### src/rtl/iiitb_usr_pkg.sv
// Shared state encoding and line levels for the serial frame transmitter.
package iiitb_usr_pkg;

  typedef enum logic [2:0] {
    IDLE   = 3'd0,
    START  = 3'd1,
    DATA   = 3'd2,
    PARITY = 3'd3,
    STOP   = 3'd4
  } tx_state_t;

  localparam logic LINE_IDLE = 1'b1;
  localparam logic START_BIT = 1'b0;
  localparam logic STOP_BIT  = 1'b1;

endpackage

### src/rtl/iiitb_baud_tick.sv
// Bit-period timer: tick marks the last clock of each CLKS_PER_BIT period while run is high.
// pre_tick says the next cycle will tick, letting the caller register tick-aligned outputs.
module iiitb_baud_tick #(
  parameter int CLKS_PER_BIT = 16
) (
  input  logic clock,
  input  logic clear,
  input  logic run,
  output logic tick,
  output logic pre_tick
);

  localparam int CNT_W = (CLKS_PER_BIT > 1) ? $clog2(CLKS_PER_BIT + 1) : 1;
  localparam logic [CNT_W-1:0] LAST = CNT_W'(CLKS_PER_BIT - 1);

  logic [CNT_W-1:0] r_cnt;
  logic [CNT_W-1:0] w_cnt_nxt;

  assign tick      = run && (r_cnt == LAST);
  assign w_cnt_nxt = (!run || tick) ? '0 : r_cnt + 1'b1;
  assign pre_tick  = (w_cnt_nxt == LAST);

  always_ff @(posedge clock or posedge clear) begin
    if (clear) r_cnt <= '0;
    else       r_cnt <= w_cnt_nxt;
  end

endmodule

### src/rtl/iiitb_usr_ser_tx.sv
// Serial frame transmitter: start, DATA_W bits LSB first, optional even parity, stop; one word per frame.
// in_ready only while idle; even parity bit enabled by defining IIITB_USR_SER_TX_PARITY_EN.
module iiitb_usr_ser_tx
  import iiitb_usr_pkg::*;
#(
  parameter int DATA_W       = 8,
  parameter int CLKS_PER_BIT = 16
) (
  input  logic              clock,
  input  logic              clear,
  input  logic [DATA_W-1:0] data_in,
  input  logic              in_valid,
  output logic              in_ready,
  output logic              tx_serial,
  output logic              busy,
  output logic              frame_done
);

  localparam int BIT_W = (DATA_W > 1) ? $clog2(DATA_W) : 1;
  localparam logic [BIT_W-1:0] LAST_BIT = BIT_W'(DATA_W - 1);

  tx_state_t         r_state;
  logic [DATA_W-1:0] r_shift;
  logic [DATA_W-1:0] w_shift_nxt;
  logic [BIT_W-1:0]  r_bit_cnt;
  logic              r_tx;
  logic              r_busy;
  logic              r_ready;
  logic              r_done;
  logic              w_run;
  logic              w_tick;
  logic              w_pre_tick;
`ifdef IIITB_USR_SER_TX_PARITY_EN
  logic              r_parity;
`endif

  assign w_run       = (r_state != IDLE);
  assign w_shift_nxt = r_shift >> 1;

  iiitb_baud_tick #(.CLKS_PER_BIT(CLKS_PER_BIT)) u_baud (
    .clock    (clock),
    .clear    (clear),
    .run      (w_run),
    .tick     (w_tick),
    .pre_tick (w_pre_tick)
  );

  always_ff @(posedge clock or posedge clear) begin
    if (clear) begin
      r_state   <= IDLE;
      r_shift   <= '0;
      r_bit_cnt <= '0;
      r_tx      <= LINE_IDLE;
      r_busy    <= 1'b0;
      r_ready   <= 1'b1;
      r_done    <= 1'b0;
`ifdef IIITB_USR_SER_TX_PARITY_EN
      r_parity  <= 1'b0;
`endif
    end else begin
      r_done <= 1'b0;
      case (r_state)
        IDLE: if (in_valid) begin
          r_shift   <= data_in;
          r_bit_cnt <= '0;
`ifdef IIITB_USR_SER_TX_PARITY_EN
          r_parity  <= ^data_in;
`endif
          r_state   <= START;
          r_tx      <= START_BIT;
          r_busy    <= 1'b1;
          r_ready   <= 1'b0;
        end
        START: if (w_tick) begin
          r_state <= DATA;
          r_tx    <= r_shift[0];
        end
        DATA: if (w_tick) begin
          if (r_bit_cnt == LAST_BIT) begin
`ifdef IIITB_USR_SER_TX_PARITY_EN
            r_state <= PARITY;
            r_tx    <= r_parity;
`else
            r_state <= STOP;
            r_tx    <= STOP_BIT;
            r_done  <= w_pre_tick;
`endif
          end else begin
            r_shift   <= w_shift_nxt;
            r_bit_cnt <= r_bit_cnt + 1'b1;
            r_tx      <= w_shift_nxt[0];
          end
        end
`ifdef IIITB_USR_SER_TX_PARITY_EN
        PARITY: if (w_tick) begin
          r_state <= STOP;
          r_tx    <= STOP_BIT;
          r_done  <= w_pre_tick;
        end
`endif
        // frame_done is registered, so it is raised one cycle ahead of the final stop clock
        STOP: if (w_tick) begin
          r_state <= IDLE;
          r_tx    <= LINE_IDLE;
          r_busy  <= 1'b0;
          r_ready <= 1'b1;
        end else begin
          r_done  <= w_pre_tick;
        end
        default: begin
          r_state <= IDLE;
          r_tx    <= LINE_IDLE;
          r_busy  <= 1'b0;
          r_ready <= 1'b1;
        end
      endcase
    end
  end

  assign in_ready   = r_ready;
  assign tx_serial  = r_tx;
  assign busy       = r_busy;
  assign frame_done = r_done;

endmodule

### config.mk
export PLATFORM = asap7
export DESIGN_NAME = iiitb_usr_ser_tx
export DESIGN_NICKNAME = d
export VERILOG_FILES = /design/src/rtl/iiitb_usr_pkg.sv /design/src/rtl/iiitb_baud_tick.sv /design/src/rtl/iiitb_usr_ser_tx.sv
export SDC_FILE = /design/constraint.sdc
export NUM_CORES = 1
export LEC_CHECK = 0
export ABC_AREA = 1
export BUFFER_PORTS_ARGS = -buffer_cell BUFx2_ASAP7_75t_R
export CAP_MARGIN = 20
export CORE_MARGIN = 1.5
export CORE_UTILIZATION = 61
export CORNER = BC
export DETAILED_ROUTE_END_ITERATION = 10
export PLACE_DENSITY = 0.92
export SYNTH_ARGS = -nofsm -noshare
export SYNTH_HDL_FRONTEND = slang
export SYNTH_SLANG_ARGS = --single-unit
### constraint.sdc
# times in ps, capacitances in fF
create_clock -name clock -period 380 [get_ports clock]
set_input_delay 76 -clock clock [delete_from_list [all_inputs] [get_ports clock]]
set_output_delay 76 -clock clock [all_outputs]
set_load 5 [all_outputs]
======== After elaboration in Yosys (flattened, before gate mapping) ========
Cells that the tools add are included.
operators by class
  bitwise operators ....................... 1
  reductions and logical operators ........ 11
  add/sub/neg operators ................... 2
  equality and inequality tests ........... 12
  multiplexer cells ....................... 29
operators with widths
  cell                                                              number
  3-bit 2-to-1 mux                                                  8
  8-bit 2-to-1 mux                                                  3
  8-bit one-hot mux with 2 select lines                             1
  3-bit one-hot mux with 4 select lines                             1
  5-bit by 4-bit == test with 1-bit output (second input constant)  2
  1-bit 2-to-1 mux                                                  10
  4-bit AND reduction                                               2
  3-bit == test (second input constant)                             2
  2-bit by 1-bit != test with 1-bit output (second input constant)  3
  2-bit != test (second input constant)                             3
  1-bit one-hot mux with 3 select lines                             2
  3-bit one-hot mux with 2 select lines                             1
  5-bit by 1-bit adder with 5-bit output (second input constant)    1
  5-bit 2-to-1 mux                                                  1
  5-bit AND reduction                                               1
  1-bit one-hot mux with 4 select lines                             1
  3-bit by 1-bit adder with 3-bit output (second input constant)    1
  3-bit by 1-bit == test with 1-bit output (second input constant)  1
  3-bit by 2-bit == test with 1-bit output (second input constant)  1
  3-bit zero test                                                   1
  3-bit AND reduction                                               1
  3-bit nonzero test                                                1
  1-bit one-hot mux with 2 select lines                             1
  2-bit nonzero test                                                1
  other kinds (5)                                                   5
word-level totals
  output and inout port bits .............. 4
  register bits after elaboration ......... 23
  logic and storage cells ................. 63

======== Depth between registers and ports, before layout ========
Gate-level depths: netlist of the first run.
  depth after elaboration ................. 8
  gate-level depth with buffers ........... 7

======== By module ========
A second synthesis of the first run with hierarchy kept.
second synthesis, totals
  cells, all modules ...................... 161
  area, all modules ....................... 22.351 µm²
modules (own cells, without submodules)
  module            instances  area an instance (µm²)  sequential area each (µm²)  cells an instance
  iiitb_usr_ser_tx  1          17.817                  6.823                       128
  iiitb_baud_tick   1          4.534                   1.895                       33

======== Worst setup path after synthesis of the first run ========
OpenSTA, ideal clock, no wires.
  path type ............................... register -> register
  start point ............................. register r_state[0]
  end point ............................... register r_bit_cnt[2]
  slack ................................... 201.1 ps
  stages on the path, launching flop included .. 8
  arrival ................................. 163.9 ps
  library setup time ...................... 15.0 ps
  data required time ...................... 365.0 ps
  cell sequence ........................... DFFASRHQNx1 -> NAND2x2 -> NOR2x2 -> BUFx12f -> NAND2x2 -> NAND2x2 -> BUFx12f -> OAI21x1
between the ends
  word-level cells in the longest chain between the ends .. 4
ends and longest elaborated chain
  item                                                RTL line                source
  start, declared                                     iiitb_usr_ser_tx.sv:22  tx_state_t r_state;
  start signal, assigned                              iiitb_usr_ser_tx.sv:50  r_state <= IDLE;
  start signal, assigned                              iiitb_usr_ser_tx.sv:69  r_state <= START;
  start signal, assigned                              iiitb_usr_ser_tx.sv:75  r_state <= DATA;
  3-bit nonzero test                                  iiitb_usr_ser_tx.sv:37  assign w_run = (r_state != IDLE);
  1-bit logical AND                                   iiitb_baud_tick.sv:19   assign tick = run && (r_cnt == LAST);
  2-bit by 1-bit != test with 1-bit output (no line)  n/a
  4-bit AND reduction (no line)                       n/a
  end signal, assigned                                iiitb_usr_ser_tx.sv:90  r_bit_cnt <= r_bit_cnt + 1'b1;
  end, declared                                       iiitb_usr_ser_tx.sv:25  logic [BIT_W-1:0] r_bit_cnt;
Parallel ways exist; a longest one is shown, timed or not.
A chain may end at the register's enable or synchronous reset.

======== Worst setup path in the final report of the first run ========
Ends and elaborated chain as after synthesis.

==> results.toml, run 1 <==
[outcome]
status = "finished clean"

[clock_network]
cts.sinks = 23
cts_root_buf = "BUFx2"
holdBufCountCts = 0
clk_latency_ps = 37
numCtsBuffers = 3
clock_path_buffers = 2
cts_resized = 0
htree_levels = 1
clkTransAtPathRegs_ps = 31
post-cts-setup-buffers = 0
cts_tree = "built"

[sta]
hold_violations = 0
fmax_ghz = 4.15
rsz0062_at_grt = "false"
finalSetupTns_ps = 0
tightest_slew_ps = 149
period_needed_ps = 241
fin_skew_ps = 4.62
setup_violations = 0
max-slew-margin-rel_pct = 53.3
fin_crit_sh_pct = 63.4
slew_viol_final = 0
fin_ws_ps = 139

[floorplan]
core_um2 = 32.8
die_h_um = 8.80
initial_core_util_pct = 62.7
die_x_um = 8.80
rows = 21
die-area_um2 = 77.5
ios = 15

[worst_setup_path]
endpoint_kind = "register"
critPathLaunch = "r_state[0]"
cp.arrival_ps = 263
crit_chain = "NAND2x2 -> NOR2x2 -> NAND2x1 -> NAND2x2 -> NAND2x2 -> NAND2x1 -> OAI21x1"
critPathLaunchType = "register"
critPathTopFamily = "simple AND/OR/NAND/NOR gates"
crit_required_ps = 402
cp_num_buf_inv = 0
r2r-start = "r_state[0]"
crit_path_top_delay_cell = "DFFASRHQNx1"
max_stage_delay_ps = 66
path_class = "register to register"
worstPathMaxFanout = 20
crit_path_frequent_cell = "NAND2x2"

[route]
drt_first_pass_iters = 2
antenna_left = 0
wirelength_um = 303
drt-initial-drc-count = 22
route.detailed.drc = 0
vias = 1285
routedWlPerCell_um = 1.35
via_per_inst = 5.74

[global_routing]
gr-usage-m3_pct = 10.6
globalRoutem2Util_pct = 10.7
grt_pass1_vias = 1201
grt-ovfl-total = 0
grt_max_degree = 24
grt_pass1_wl_um = 523
track_usage_pct = 5.13
grt-busiest-layer = "M2"
grt_use_m4_pct = 2.29

[job]
cap_violations = 0

[power_and_ir_drop]
internal_power_mw = 0.278
swShare_pct = 47.5
leakage_nw = 10.7
clock_power_share_pct = 10.8
ir_drop_mv = 14.6
pwr-share-comb_pct = 57.3
switchingPower_mw = 0.252
power.density_nw_per_um2 = 22500
pwr-share-seq_pct = 31.9

[yosys]
yosys_warnings = 1
syn_inst = 145
synth_cell_type_count = 20
syn_area_um2 = 20.5
synth-seq-cells = 23
synth_area_per_cell_um2 = 0.142
synth-seq-area-share_pct = 42.4

[finish]
layout_common_cells = "INVx1 (23), DFFASRHQNx1 (23), TIEHIx1 (23), AO21x1 (18), BUFx2 (17)"
drive_gt1_share_pct = 20.3
synthToLayoutAreaGrowth_pct = 14.9
final_nets = 194
stdcell_area_um2 = 23.6
utilization_pct = 72.1
antennaDiodeCount = 0
fin_cells = 224

[worst_hold_path]
min_path_type = "register to register"
hold_start = "in_ready"

[place]
placed_area_um2 = 23.2
hpwl_um = 244
port_buffers = 14
dpl_worst_slack_ps = 147
dp_cells = 220
routabilityCongestion = 0.471
## worst register-to-register path: cells and delay by family (launching register included)
kind | cells | stage delay [ps]
DFF | 1 | 66
AOI/OAI and AO/OA | 1 | 7
and+or+nand+nor | 6 | 153
## kinds of logic after synthesis
kind of cell	Yosys count	share of synthesized area, %
AOI/OAI and AO/OA	40	20.3
DFF	23	42.4
other	1	0.213
buffers and inverters	27	8.09
xor gates and xnor gates	3	2.34
and+or+nand+nor	51	26.6
## final timing paths
path	end	slack, ps	cells after the start
max in group asynchronous	tx_serial	252	2
worst min register to register	in_ready	40	1
worst min-delay path	in_ready	40	1
worst max-delay path	r_bit_cnt[2]	139	7
worst max register to register	r_bit_cnt[2]	139	7
min in group asynchronous	r_shift[3]	68	2
## stage by stage
| stage | total power [mW] | hold WS (ps) |
|---|---|---|
| after detailed placement | 0.475 | 40.2 |
| final | 0.530 | 40.4 |
| after floorplan | 0.472 | 38.2 |
| after global routing | 0.550 | 42.4 |
| after CTS | 0.531 | 40.4 |
| after global placement | 0.469 | 39.4 |
## per-layer routing
metal	vias to the layer above	routed length (µm)
M2	706	108
M3	63	157
M1	506	-
M5	0	8
M6	0	0
M4	10	29
M7	-	0
## state kept, by name, summed over array words and instances, names as in the netlist
name / count
r_shift: 8
u_baud.r_cnt: 5
r_bit_cnt: 3
r_state: 3
busy: 1
frame_done: 1
in_ready: 1
tx_serial: 1
## final cells by class
type | instances | area (µm²)
fillers | 176 | 9.16
multi-input cells | 94 | 10.1
flip-flops and latches | 23 | 8.72
tie cells | 23 | 1.01
well taps | 42 | 1.22
clock buffers | 4 | 0.452
repair buffers | 14 | 1.02
inverters | 24 | 1.06
## Yosys cell counts
cell	number	share of area, %
DFFASRHQNx1	23	42
INVx1	23	4.9
AO21x1	18	7.7
NAND2x1	15	6.4
NOR2x1	15	6.4
OAI21x1	15	8.5
NAND2x2	7	5.0
AND3x1	5	2.1
AOI21x1	4	2.3
NAND3x1	3	2.3
NOR2x2	3	2.1
XOR2x2	3	2.3
AND2x2	2	0.85
BUFx12f	2	2.6
OA21x2	2	0.99
AOI211x1	1	0.85
BUFx2	1	0.35
INVx2	1	0.28
NAND3x2	1	1.4
TIEHIx1	1	0.21
## power groups by stage
stage          Combinational, mW  Clock [mW]  Sequential (mW)
4_1_cts                    0.305      0.0569            0.169
6_report                   0.304      0.0573            0.169
3_3_place_gp               0.298           0            0.171
2_1_floorplan              0.304           0            0.168
5_1_grt                    0.318      0.0597            0.172
3_5_place_dp               0.303           0            0.172
(Power assumes the default switching activity.)
==> run 2: changes to the inputs <==
--- a/config.mk
+++ b/config.mk
@@ -9,10 +9,10 @@
 export BUFFER_PORTS_ARGS = -buffer_cell BUFx2_ASAP7_75t_R
 export CAP_MARGIN = 20
 export CORE_MARGIN = 1.5
-export CORE_UTILIZATION = 61
+export CORE_UTILIZATION = 59
 export CORNER = BC
 export DETAILED_ROUTE_END_ITERATION = 10
-export PLACE_DENSITY = 0.92
+export PLACE_DENSITY = 0.9
 export SYNTH_ARGS = -nofsm -noshare
 export SYNTH_HDL_FRONTEND = slang
 export SYNTH_SLANG_ARGS = --single-unit
==> constraint.sdc (replaced) <==
# times in ps, capacitances in fF
create_clock -name clock -period 225 [get_ports clock]
set_input_delay 45 -clock clock [delete_from_list [all_inputs] [get_ports clock]]
set_output_delay 45 -clock clock [all_outputs]
set_load 5 [all_outputs]
==> run 2 against run 1 <==
- total power grew 66%
- global-route usage increased by 0.16 points
- register-to-register slack worse by 120 ps
- worst hold slack worse by 19 ps
- final area rose by 0.43%
- largest cell class unchanged
==> results.toml, run 2 (synthesis gave the netlist of run 1 again) <==
[route]
antenna_left = 0
drt-initial-drc-count = 41
route.detailed.drc = 0
via_per_inst = 5.79
routedWlPerCell_um = 1.43
wirelength_um = 324
drt_first_pass_iters = 2
vias = 1315

[worst_setup_path]
cp.arrival_ps = 224
endpoint_kind = "register"
crit_required_ps = 247
critPathLaunchType = "register"
path_class = "register to register"
worstPathMaxFanout = 9
r2r-start = "r_state[0]"
critPathLaunch = "r_state[0]"

[sta]
finalSetupTns_ps = 0
rsz0062_at_grt = "false"
max-slew-margin-rel_pct = 74.9
hold_violations = 0
period_needed_ps = 202
fin_ws_ps = 23.3
slew_viol_final = 0
setup_violations = 0
fmax_ghz = 4.96
tightest_slew_ps = 80.3
fin_crit_sh_pct = 89.7
holdWs_ps = 21.7
fin_skew_ps = 3.16

[clock_network]
clock_path_buffers = 2
cts_resized = 0
post-cts-setup-buffers = 0
cts_root_buf = "BUFx2"
clkTransAtPathRegs_ps = 28
htree_levels = 1
cts_tree = "built"
cts.sinks = 23
holdBufCountCts = 0
numCtsBuffers = 3
clk_latency_ps = 36

[finish]
synthToLayoutAreaGrowth_pct = 15.4
antennaDiodeCount = 0
fin_cells = 227
largest_reg_flops = 8
drive_gt1_share_pct = 21.6
largest_register = "r_shift"
fill_cells = 178
top_regs = "r_shift (8), u_baud.r_cnt (5)"
final_nets = 197
layout_common_cells = "INVx1 (23), DFFASRHQNx1 (23), TIEHIx1 (23), AO21x1 (18), BUFx2 (18)"

[global_routing]
grt_pass1_wl_um = 539
grt-ovfl-total = 0
grt_max_degree = 17
grt_pass1_vias = 1260
track_usage_pct = 5.29

[power_and_ir_drop]
leakage_nw = 10.8
ir_drop_mv = 20.4
power.density_nw_per_um2 = 37200

[floorplan]
core_um2 = 33.4
ios = 15
die-area_um2 = 79.2
die_h_um = 8.90
die_x_um = 8.90
initial_core_util_pct = 61.6
rows = 21

[outcome]
status = "finished clean"

[place]
dpl_worst_slack_ps = 29.6
routabilityCongestion = 0.487
port_buffers = 14
dp_cells = 223
hpwl_um = 260

[job]
cap_violations = 0

[worst_hold_path]
min_path_type = "primary input to asynchronous set/reset pin"
[run 2: cell count changes in the layout (fill, tap and decap cells not counted)]
cell / previous run / this run
BUFx12: 1 / 0
BUFx3: 0 / 3
BUFx2: 17 / 18
[run 2: cell type report]
| type | count | area [µm²] | share of cell area (%) |
|---|---|---|---|
| Multi-Input combinational cell | 94 | 10.1 | 42.7 |
| Clock buffer | 4 | 0.292 | 1.23 |
| Tie cell | 23 | 1.01 | 4.24 |
| Timing Repair Buffer | 17 | 1.28 | 5.41 |
| Inverter | 24 | 1.06 | 4.49 |
| Tap cell | 42 | 1.22 | 5.17 |
| Sequential cell | 23 | 8.72 | 36.8 |
[run 2: path summary, 6_finish.rpt]
check                           cells after the start  slack (ps)               to
worst max-delay path                                7          23       r_shift[5]
worst min-delay path                                2          22  u_baud.r_cnt[1]
worst max register to register                      7          23       r_shift[5]
worst min register to register                      1          40         in_ready
max in group asynchronous                           3         148       r_shift[7]
min in group clock                                  3          26       r_state[0]
[run 2: metal layers]
| metal | track usage [%] | share of wire (%) | wire length [µm] | vias up |
|---|---|---|---|---|
| M7 | 0 | 0 | 0 | - |
| M6 | 0 | 0 | 0 | 0 |
| M5 | 1.89 | 3.4 | 11 | 0 |
| M4 | 1.78 | 7.4 | 24 | 16 |
| M3 | 11.4 | 54 | 174 | 58 |
| M2 | 10.6 | 35 | 113 | 729 |
| M1 | - | - | - | 512 |
[run 2: through the flow]
stage | utilization [%] | area, µm² | power (mW)
after global routing | 71.0 | 23.7 | 0.912
after global placement | 70.2 | 23.4 | 0.806
after floorplan | - | 21.5 | 0.798
after detailed placement | 70.2 | 23.4 | 0.815
after CTS | 71.0 | 23.7 | 0.883
final | 71.0 | 23.7 | 0.881
[run 2: power breakdown]
part | switching, mW | total [mW] | internal [mW]
Combinational | 0.321 | 0.524 | 0.204
Sequential | 0.0603 | 0.287 | 0.227
Clock | 0.0456 | 0.0695 | 0.0239
[run 2: worst max-delay path, stage by stage, from the launching register on]
cell and delay, ps:
DFFASRHQNx1 65, NAND2x2 13, NOR2x2 16, NAND2x1 15, NAND2x2 20, NAND2x2 16
BUFx3 26, OAI21x1 13
==> run 3: changes to the inputs <==
--- a/config.mk
+++ b/config.mk
@@ -11,8 +11,10 @@
 export CORE_MARGIN = 1.5
 export CORE_UTILIZATION = 59
 export CORNER = BC
+export CTS_BUF_LIST = BUFx16f_ASAP7_75t_R
 export DETAILED_ROUTE_END_ITERATION = 10
 export PLACE_DENSITY = 0.9
+export RECOVER_POWER = 50
 export SYNTH_ARGS = -nofsm -noshare
 export SYNTH_HDL_FRONTEND = slang
 export SYNTH_SLANG_ARGS = --single-unit
==> run 3 against run 2 <==
- critical path depth did not move
- combinational power rose by 1%
- total power rose by 13%
- clock-buffer cell count fell by 1
- register-to-register slack improved by 2 ps
- die area did not move
- fmax rose by 0.77%
- worst setup slack improved by 1.5 ps
- via count rose by 1.1%
- sequential share of layout area fell by 1.1 points
- first-iteration DRC count rose by 9.8%
==> results.toml, run 3 (synthesis gave the netlist of run 1 again) <==
[finish]
antennaDiodeCount = 0
final_common_cell = "INVx1"
drive_gt1_share_pct = 21.1
layout_common_cells = "INVx1 (24), DFFASRHQNx1 (23), TIEHIx1 (23), AO21x1 (18)"
utilization_pct = 73.1
final_nets = 197
largest_register = "r_shift"
largest_reg_flops = 8
fin_cells = 227
synthToLayoutAreaGrowth_pct = 18.8
top_regs = "r_shift (8), u_baud.r_cnt (5)"

[floorplan]
die-area_um2 = 79.2
ios = 15
die_x_um = 8.90
core_um2 = 33.4
rows = 21
initial_core_util_pct = 61.6
die_h_um = 8.90

[sta]
fin_crit_sh_pct = 89.0
rsz0062_at_grt = "false"
max-slew-margin-rel_pct = 75.3
tightest_slew_ps = 79.0
holdWs_ps = 32.3
fin_skew_ps = 1.57
setup_violations = 0
period_needed_ps = 200
hold_violations = 0
fmax_ghz = 5.00
finalSetupTns_ps = 0
slew_viol_final = 0

[job]
cap_violations = 0

[clock_network]
cts.sinks = 23
numCtsBuffers = 3
htree_levels = 1
holdBufCountCts = 0
cts_resized = 0
clk_latency_ps = 29
post-cts-setup-buffers = 0
cts_tree = "built"
clkTransAtPathRegs_ps = 9
cts_root_buf = "BUFx16f"
clock_path_buffers = 2

[place]
dp_cells = 223
port_buffers = 14
routabilityCongestion = 0.487
hpwl_um = 260

[global_routing]
grt_pass1_wl_um = 562
track_usage_pct = 5.59
grt_max_degree = 17
gr-usage-m3_pct = 11.6
grt-ovfl-total = 0
grt-busiest-layer = "M2"
grt_pass1_vias = 1245
globalRoutem2Util_pct = 11.7
grt_use_m4_pct = 1.47

[power_and_ir_drop]
ir_drop_mv = 24.4
report.power.total_mw = 0.998
leakage_nw = 11.6
power.density_nw_per_um2 = 40900

[worst_setup_path]
critPathLaunch = "r_state[0]"
crit_path_frequent_cell = "NAND2x2"
cp_num_buf_inv = 1
critPathTopFamily = "simple AND/OR/NAND/NOR gates"
crit_chain = "NAND2x2 -> NOR2x2 -> NAND2x1 -> NAND2x2 -> NAND2x2 -> BUFx3 -> OAI21x1"
path_class = "register to register"
crit_path_top_delay_cell = "DFFASRHQNx1"
cp.arrival_ps = 214
crit_required_ps = 239
endpoint_kind = "register"
critPathLaunchType = "register"
worstPathMaxFanout = 9
r2r-start = "r_state[0]"
max_stage_delay_ps = 61

[route]
routedWlPerCell_um = 1.49
drt_first_pass_iters = 3
drt-initial-drc-count = 45
vias = 1330
wirelength_um = 339
route.detailed.drc = 0
antenna_left = 0
via_per_inst = 5.86

[outcome]
status = "finished clean"

[worst_hold_path]
min_path_type = "primary input to asynchronous set/reset pin"
[run 3: cell count changes in the layout (fill, tap and decap cells not counted), sizes merged]
cell,delta
BUF,-1
INV,+1
[run 3: metal layers]
metal  wire length, µm  up-vias
M6                   0        0
M4                  28       14
M1                   -      512
M3                 178       75
M7                   0        -
M2                 116      729
M5                  16        0
[run 3: worst reg2reg max path, stage delays in order (launching register included)]
cell and delay (ps):
DFFASRHQNx1 61, NAND2x2 14, NOR2x2 17, NAND2x1 16, NAND2x2 21, NAND2x2 17, BUFx3 26, OAI21x1 14
[run 3: path summary, 6_finish.rpt]
path	to	slack, ps	depth (start not counted)
min	u_baud.r_cnt[1]	32	2
max in group asynchronous	r_shift[3]	137	3
min in group clock	r_state[0]	37	3
min reg2reg	in_ready	40	1
max	r_shift[5]	25	7
max reg2reg	r_shift[5]	25	7
[run 3: per-stage QoR]
stage | cell area [µm²] | setup slack (ps)
finish | 24.4 | 24.8
global route | 24.4 | 17.6
CTS | 24.4 | 25.2
detailed placement | 23.4 | 29.6
global placement | 23.4 | 33.8
floorplan | 21.5 | 46.1
[run 3: final cells by class]
| cell class | instances | area [µm²] |
|---|---|---|
| multi-input combinational | 94 | 10.1 |
| fill | 168 | 8.97 |
| sequential | 23 | 8.72 |
| timing repair buffer | 17 | 1.27 |
| tap | 42 | 1.22 |
| inverter | 24 | 1.06 |
| tie | 23 | 1.01 |
| clock buffer | 3 | 0.962 |
| clock inverter | 1 | 0.0437 |
[run 3: where the power goes]
group	internal, mW	switching [mW]
combinational	0.204	0.325
clock	0.123	0.0567
sequential	0.230	0.0605
